File: src/rtl/uart_loopback_bist.sv
// Loopback self-test for uart_top: configures baud and enables, streams an LFSR byte
// pattern into TX in bursts no deeper than the TX FIFO, and checks each byte popped from RX.
`ifndef UART_UART_CFG_ADDR
`define UART_UART_CFG_ADDR    5'h00
`endif
`ifndef UART_UART_STATUS_ADDR
`define UART_UART_STATUS_ADDR 5'h04
`endif
`ifndef UART_TX_DATA_ADDR
`define UART_TX_DATA_ADDR     5'h08
`endif
`ifndef UART_RX_DATA_ADDR
`define UART_RX_DATA_ADDR     5'h0C
`endif
`ifndef UART_BAUD_CFG_ADDR
`define UART_BAUD_CFG_ADDR    5'h10
`endif

module uart_loopback_bist #(
    parameter int unsigned NUM_BYTES = 24,
    parameter int unsigned BURST     = 4,
    parameter int unsigned BAUD_DIV  = 8,
    parameter logic [7:0]  SEED      = 8'hA5,
    parameter int unsigned TIMEOUT   = 65535
) (
    input  logic        clk_i,
    input  logic        reset_i,
    input  logic        start_i,
    output logic        reg_we_o,
    output logic [4:0]  reg_waddr_o,
    output logic [31:0] reg_wdata_o,
    output logic [4:0]  reg_raddr_o,
    input  logic [31:0] reg_rdata_i,
    output logic        busy_o,
    output logic        done_o,
    output logic        pass_o,
    output logic        timeout_o,
    output logic [7:0]  err_cnt_o,
    output logic [8:0]  byte_cnt_o,
    output logic [7:0]  first_exp_o,
    output logic [7:0]  first_got_o
);
    localparam int unsigned TW = $clog2(TIMEOUT + 1);
    localparam logic [TW-1:0] TMO_LIMIT = TW'(TIMEOUT);
    localparam logic [8:0]    NB        = 9'(NUM_BYTES);
    localparam logic [8:0]    BL        = 9'(BURST);

    typedef enum logic [2:0] {
        S_IDLE,
        S_CFG_BAUD,
        S_CFG_EN,
        S_WR,
        S_POLL,
        S_RD,
        S_DONE
    } state_t;

    state_t          state_q, state_d;
    logic [7:0]      tx_lfsr_q, tx_lfsr_d;
    logic [7:0]      rx_lfsr_q, rx_lfsr_d;
    logic [8:0]      wr_cnt_q, wr_cnt_d;
    logic [8:0]      rd_cnt_q, rd_cnt_d;
    logic [TW-1:0]   tmo_cnt_q, tmo_cnt_d;
    logic [7:0]      err_cnt_q, err_cnt_d;
    logic [7:0]      first_exp_q, first_exp_d;
    logic [7:0]      first_got_q, first_got_d;
    logic            timeout_q, timeout_d;
    logic [8:0]      wr_nxt;
    logic [8:0]      rd_nxt;
    logic [TW-1:0]   tmo_nxt;
    logic            rdata_unused;

    function automatic logic [7:0] lfsr_step(input logic [7:0] v);
        return {v[6:0], v[7] ^ v[5] ^ v[4] ^ v[3]};
    endfunction

    assign rdata_unused = ^reg_rdata_i[31:8];

    always_ff @(posedge clk_i or posedge reset_i) begin
        if (reset_i) begin
            state_q     <= S_IDLE;
            tx_lfsr_q   <= 8'h00;
            rx_lfsr_q   <= 8'h00;
            wr_cnt_q    <= 9'd0;
            rd_cnt_q    <= 9'd0;
            tmo_cnt_q   <= '0;
            err_cnt_q   <= 8'd0;
            first_exp_q <= 8'd0;
            first_got_q <= 8'd0;
            timeout_q   <= 1'b0;
        end else begin
            state_q     <= state_d;
            tx_lfsr_q   <= tx_lfsr_d;
            rx_lfsr_q   <= rx_lfsr_d;
            wr_cnt_q    <= wr_cnt_d;
            rd_cnt_q    <= rd_cnt_d;
            tmo_cnt_q   <= tmo_cnt_d;
            err_cnt_q   <= err_cnt_d;
            first_exp_q <= first_exp_d;
            first_got_q <= first_got_d;
            timeout_q   <= timeout_d;
        end
    end

    always_comb begin
        state_d     = state_q;
        tx_lfsr_d   = tx_lfsr_q;
        rx_lfsr_d   = rx_lfsr_q;
        wr_cnt_d    = wr_cnt_q;
        rd_cnt_d    = rd_cnt_q;
        tmo_cnt_d   = tmo_cnt_q;
        err_cnt_d   = err_cnt_q;
        first_exp_d = first_exp_q;
        first_got_d = first_got_q;
        timeout_d   = timeout_q;
        reg_we_o    = 1'b0;
        reg_waddr_o = 5'd0;
        reg_wdata_o = 32'd0;
        reg_raddr_o = `UART_UART_STATUS_ADDR;
        wr_nxt      = wr_cnt_q + 9'd1;
        rd_nxt      = rd_cnt_q + 9'd1;
        tmo_nxt     = tmo_cnt_q + 1'b1;

        case (state_q)
            S_IDLE, S_DONE: begin
                if (start_i) begin
                    state_d     = S_CFG_BAUD;
                    tx_lfsr_d   = SEED;
                    rx_lfsr_d   = SEED;
                    wr_cnt_d    = 9'd0;
                    rd_cnt_d    = 9'd0;
                    tmo_cnt_d   = '0;
                    err_cnt_d   = 8'd0;
                    first_exp_d = 8'd0;
                    first_got_d = 8'd0;
                    timeout_d   = 1'b0;
                end
            end
            S_CFG_BAUD: begin
                reg_we_o    = 1'b1;
                reg_waddr_o = `UART_BAUD_CFG_ADDR;
                reg_wdata_o = 32'(BAUD_DIV);
                state_d     = S_CFG_EN;
            end
            S_CFG_EN: begin
                reg_we_o    = 1'b1;
                reg_waddr_o = `UART_UART_CFG_ADDR;
                reg_wdata_o = 32'h5;
                state_d     = S_WR;
            end
            S_WR: begin
                reg_we_o    = 1'b1;
                reg_waddr_o = `UART_TX_DATA_ADDR;
                reg_wdata_o = {24'h0, tx_lfsr_q};
                tx_lfsr_d   = lfsr_step(tx_lfsr_q);
                wr_cnt_d    = wr_nxt;
                // WR is only entered with nothing outstanding, so wr-rd is the burst length so far
                if ((wr_nxt - rd_cnt_q) == BL || wr_nxt == NB) begin
                    state_d = S_POLL;
                end
            end
            S_POLL: begin
                tmo_cnt_d = tmo_nxt;
                if (reg_rdata_i[0]) begin
                    state_d = S_RD;
                end else if (tmo_nxt == TMO_LIMIT) begin
                    timeout_d = 1'b1;
                    state_d   = S_DONE;
                end
            end
            S_RD: begin
                reg_raddr_o = `UART_RX_DATA_ADDR;
                rx_lfsr_d   = lfsr_step(rx_lfsr_q);
                rd_cnt_d    = rd_nxt;
                tmo_cnt_d   = '0;
                if (reg_rdata_i[7:0] != rx_lfsr_q) begin
                    // err_cnt saturates, so zero reliably marks "no mismatch captured yet"
                    if (err_cnt_q == 8'd0) begin
                        first_exp_d = rx_lfsr_q;
                        first_got_d = reg_rdata_i[7:0];
                    end
                    if (err_cnt_q != 8'hFF) begin
                        err_cnt_d = err_cnt_q + 8'd1;
                    end
                end
                if (rd_nxt == NB) begin
                    state_d = S_DONE;
                end else if (rd_nxt == wr_cnt_q) begin
                    state_d = S_WR;
                end else begin
                    state_d = S_POLL;
                end
            end
            default: state_d = S_IDLE;
        endcase
    end

    assign busy_o      = (state_q == S_CFG_BAUD) || (state_q == S_CFG_EN) || (state_q == S_WR) ||
                         (state_q == S_POLL) || (state_q == S_RD);
    assign done_o      = (state_q == S_DONE);
    assign pass_o      = (state_q == S_DONE) && (err_cnt_q == 8'd0) && !timeout_q;
    assign timeout_o   = timeout_q;
    assign err_cnt_o   = err_cnt_q;
    assign byte_cnt_o  = rd_cnt_q;
    assign first_exp_o = first_exp_q;
    assign first_got_o = first_got_q;

endmodule
File: config.mk
export PLATFORM = asap7
export DESIGN_NAME = uart_loopback_bist
export DESIGN_NICKNAME = d
export VERILOG_FILES = /design/src/rtl/uart_loopback_bist.sv
export SDC_FILE = /design/constraint.sdc
export NUM_CORES = 1
export LEC_CHECK = 0
export ABC_AREA = 1
export BUFFER_PORTS_ARGS = -buffer_cell BUFx2_ASAP7_75t_R
export CAP_MARGIN = 25
export CORE_MARGIN = 0.75
export CORE_UTILIZATION = 46
export CORNER = TC
export DETAILED_ROUTE_END_ITERATION = 7
export PLACE_DENSITY = 0.66
export SYNTH_ARGS = -nofsm -noshare
export SYNTH_HDL_FRONTEND = slang
export SYNTH_SLANG_ARGS = --single-unit
File: constraint.sdc
# times in ps, capacitances in fF
create_clock -name clk_i -period 611 [get_ports clk_i]
set_input_delay 61.1 -clock clk_i [delete_from_list [all_inputs] [get_ports clk_i]]
set_output_delay 61.1 -clock clk_i [all_outputs]
set_load 3 [all_outputs]
==> impl_summary.md <==
Critical path
By startpoint and endpoint, the worst setup path is classified as flip-flop to flip-flop. Measured in cells, the most critical reg-to-reg path has a length of 11. Across all register-to-register paths, the minimum setup slack is 151 ps.

The sort of element at the start of the critical path is a flip-flop. The critical path required time is 658 ps. The cell family contributing the most delay on the critical path is simple AND/OR/NAND/NOR gates. The delay of the slowest cell on the worst path is 77 ps. The critical path arrival is 507 ps. The worst register-to-register path ends at first_exp_o[3]. The buffering stage count on the worst path with inverters included is 3.

Along the worst path, the maximum fanout reaches 24. The critical path goes through INVx1, NAND2x1, AND3x1, NAND2x1, AND2x4, INVx2, OA21x2, NAND2x2, INVx2, AND3x1, AO21x1. The worst reg2reg path startpoint is state_q[1]. The library cell contributing the largest single delay on the critical path is DFFASRHQNx1_ASAP7_75t_R. STA classifies the critical path endpoint as a flip-flop.

CTS
CTS built an H-tree with a depth of 3. The number of buffers added by the clock tree synthesis step is 9. TritonCTS built the clock tree. The tree built by TritonCTS fans out to 78 sinks. Buffers inserted to repair hold after CTS numbered 0. The number of buffers inserted to repair setup after CTS is 0. The deepest clock path buffer count is 2.

The clock-pin slew on the worst setup and hold paths is 27 ps. At the later pin of the worst-skew pair, clock insertion delay measures 66 ps. The root buffer cell is BUFx4_ASAP7_75t_R. Once the clock tree was built, the resizer swapped 0 gates to a different size.

Power
VDD sags by at most 0.00199 V. Summing internal, switching and leakage power gives 0.699 mW. In this run the power density over the cells is 7900 nW/um^2. The analysis attributes to cell leakage a power of 66.3 nW.

Die
The starting utilization of the core area is 0.463. The core area is 169 sq um. The vertical die dimension is 14.5 um. The number of placed I/O pins is 115. The die footprint is 211 sq um. The number of rows created at floorplan is 48.

The die outline width is 14.5 um.

Global route
The first-pass GRT wire length is 2480 um. Across every metal layer, demand over resource in global routing totals 0.0917. The via count of the first global-routing pass is 5127.

The maximum number of pins on one net before global-route repair is 44. Summed over all layers, the global routing overflow is 0.

Logic synthesis
After synthesis, the netlist uses 38 different library cells. The cell area after synthesis is 78.1 sq um. The cell count after synthesis came out at 588.

Ranked by total cell area, the synthesized netlist is headed by DFFASRHQNx1_ASAP7_75t_R, XOR2x2_ASAP7_75t_R, INVx1_ASAP7_75t_R. The number of flip-flops and latches in the synthesized netlist is 78. The commonest register cell after synthesis is DFFASRHQNx1_ASAP7_75t_R. The cell accounting for the most synthesized area is DFFASRHQNx1_ASAP7_75t_R. The cell with the most instances after synthesis is INVx1_ASAP7_75t_R. The share of Yosys cell area claimed by the top area cell type is 0.379. The share of flip-flops with an asynchronous set or reset is 1.00. In the synthesized netlist, the cells that appear most often are INVx1_ASAP7_75t_R, DFFASRHQNx1_ASAP7_75t_R, BUFx2_ASAP7_75t_R. After synthesis, the mean cell area works out to 0.133 sq um. The sequential-to-total area share from yosys stat is 0.379.

For this run, the number of Yosys warnings is 1.

Cells and area
The layout cell share with drive strength beyond 1 is 0.247. The final antenna diode count is 0. The area of all sequential standard cells is 29.6 sq um. The net count of the finished layout is 757. The layout filler cell count is 907. The relative area change from synthesis to final layout is 13.3%. The post-route non-filler standard cell count is 821. The combined area of the multi-input logic cells is 39.8 sq um.

Route
The post-detailed-route via-to-cell ratio is 6.60. The via total after detailed routing is 5418. The routed length per placed instance is 1.86 um.

The number of nets still failing antenna checks after routing is 0. The final wirelength is 1530 um. The first TritonRoute pass finished after 3 iterations. After the first detailed-routing iteration, the DRC count stood at 157. The number of remaining DRC errors is 0.

Timing
Subtracting the final worst setup slack from the clock period gives 460 ps. The setup-violating endpoint count in the final report is 0. The worst clock skew is 5.06 ps.

Across all hold checks on the routed design, the worst slack comes to 26.9 ps. Setup total negative slack on the finished layout was measured at 0 ps. Dividing the final minimum period by the clock period gives 0.753. In this run the tightest slew margin relative to its limit is 0.364. Setup repair after global routing left no endpoint under its margin. For the pin with the worst max-slew slack, the measured transition is 203 ps. The slack of the critical path is 151 ps.

The fmax is 2.17 GHz. The max-slew violation count is 0. The final number of hold-violating endpoints came to 0.

Run status
The flow ran to the end, and the final reports show no timing, DRC or antenna violations.

Placed design
Summed over all nets, the half-perimeter wirelength after detailed placement is 1160 um. At the end of routability-driven placement, the weighted congestion stood at 0.581. The pre-CTS worst setup slack is 161 ps.

The count of buffers inserted at the top-level ports is 59. The placed cell count is 806.

Worst hold path
The number of cells on the worst hold path is 3. The startpoint of the lowest-slack hold path is reg_rdata_i[3]. The path with the worst hold slack has its endpoint at first_got_o[3]. The path type of the worst min-delay path is input pin to flip-flop.

Flow run
Max-cap violations in this run came to 0.
==> placed cells by master (no fill, tap or decap), types with 3 or more instances in the layout <==
cell	instances
INVx1_ASAP7_75t_R	104
TIEHIx1_ASAP7_75t_R	79
DFFASRHQNx1_ASAP7_75t_R	78
BUFx2_ASAP7_75t_R	59
NAND2x1_ASAP7_75t_R	37
NOR2x1_ASAP7_75t_R	36
AND3x1_ASAP7_75t_R	32
XOR2x2_ASAP7_75t_R	32
AO21x1_ASAP7_75t_R	31
TIELOx1_ASAP7_75t_R	30
AO32x1_ASAP7_75t_R	28
OAI21x1_ASAP7_75t_R	22
AOI21x1_ASAP7_75t_R	18
AND2x2_ASAP7_75t_R	16
NAND2x2_ASAP7_75t_R	11
XNOR2x2_ASAP7_75t_R	10
BUFx4_ASAP7_75t_R	9
OA21x2_ASAP7_75t_R	8
AND4x1_ASAP7_75t_R	8
AOI22x1_ASAP7_75t_R	8
INVx2_ASAP7_75t_R	7
NAND3x1_ASAP7_75t_R	7
OR3x1_ASAP7_75t_R	6
NOR2x2_ASAP7_75t_R	6
XOR2x1_ASAP7_75t_R	5
BUFx3_ASAP7_75t_R	5
NOR3x1_ASAP7_75t_R	4
OA211x2_ASAP7_75t_R	4
OR4x1_ASAP7_75t_R	3
OR5x1_ASAP7_75t_R	3
AOI211x1_ASAP7_75t_R	3
BUFx10_ASAP7_75t_R	3
==> worst reg2reg max path: stages, from the launching register on <==
cell	delay, ps
DFFASRHQNx1_ASAP7_75t_R	77
INVx1_ASAP7_75t_R	28
NAND2x1_ASAP7_75t_R	28
AND3x1_ASAP7_75t_R	37
NAND2x1_ASAP7_75t_R	32
AND2x4_ASAP7_75t_R	47
INVx2_ASAP7_75t_R	27
OA21x2_ASAP7_75t_R	35
NAND2x2_ASAP7_75t_R	31
INVx2_ASAP7_75t_R	46
AND3x1_ASAP7_75t_R	37
AO21x1_ASAP7_75t_R	17
==> state kept, by name, indices dropped and copies added (netlist names) <==
name	flops
byte_cnt_o	9
err_cnt_o	8
first_exp_o	8
first_got_o	8
rx_lfsr_q	8
state_q	3
timeout_o	1
tmo_cnt_q	16
tx_lfsr_q	8
wr_cnt_q	9
==> routing by layer <==
metal,GRT usage,wire [um]
M5,0.0295,48
M6,0,0
M2,0.217,592
M7,0,0
M4,0.0236,152
M3,0.179,732
==> worst max-delay path by stage <==
stage                           start              to  slack, ps  cells past startpoint
after floorplan           wr_cnt_q[1]      state_q[1]        208                     15
after global placement    wr_cnt_q[0]      state_q[1]        164                     15
after global routing       state_q[1]  first_exp_o[3]        136                     11
after detailed placement  wr_cnt_q[0]      state_q[2]        161                     14
after CTS                 wr_cnt_q[0]      state_q[1]        157                     14
final                      state_q[1]  first_exp_o[3]        151                     11
==> final cells by class <==
type / count / share of cell area
sequential: 78 / 0.334
multi-input combinational: 347 / 0.449
clock inverter: 3 / 0.00330
tap: 96 / 0.0316
tie: 109 / 0.0539
clock buffer: 12 / 0.0173
inverter: 112 / 0.0568
timing repair buffer: 64 / 0.0536
==> through the flow <==
| step | utilization | area [sq um] |
|---|---|---|
| final | 0.525 | 88.5 |
| after global routing | 0.525 | 88.5 |
| after CTS | 0.525 | 88.5 |
| after detailed placement | 0.514 | 86.7 |
| after global placement | 0.514 | 86.7 |
| after floorplan | - | 82.8 |
==> cells by family after synthesis <==
| family | Yosys count | share of synthesized area |
|---|---|---|
| and+or+nand+nor | 173 | 0.227 |
| buffers and inverters | 161 | 0.111 |
| AOI/OAI and AO/OA | 125 | 0.181 |
| DFF | 78 | 0.379 |
| xor gates and xnor gates | 47 | 0.0975 |
| adders and majority gates | 2 | 0.00429 |
| other | 2 | 0.00112 |
==> where the power goes <==
group | switching, mW | total, mW | internal (mW)
registers | 0.0368 | 0.196 | 0.160
logic | 0.241 | 0.397 | 0.156
clock network | 0.0560 | 0.106 | 0.0498
Power figures use the tool's default switching activity.
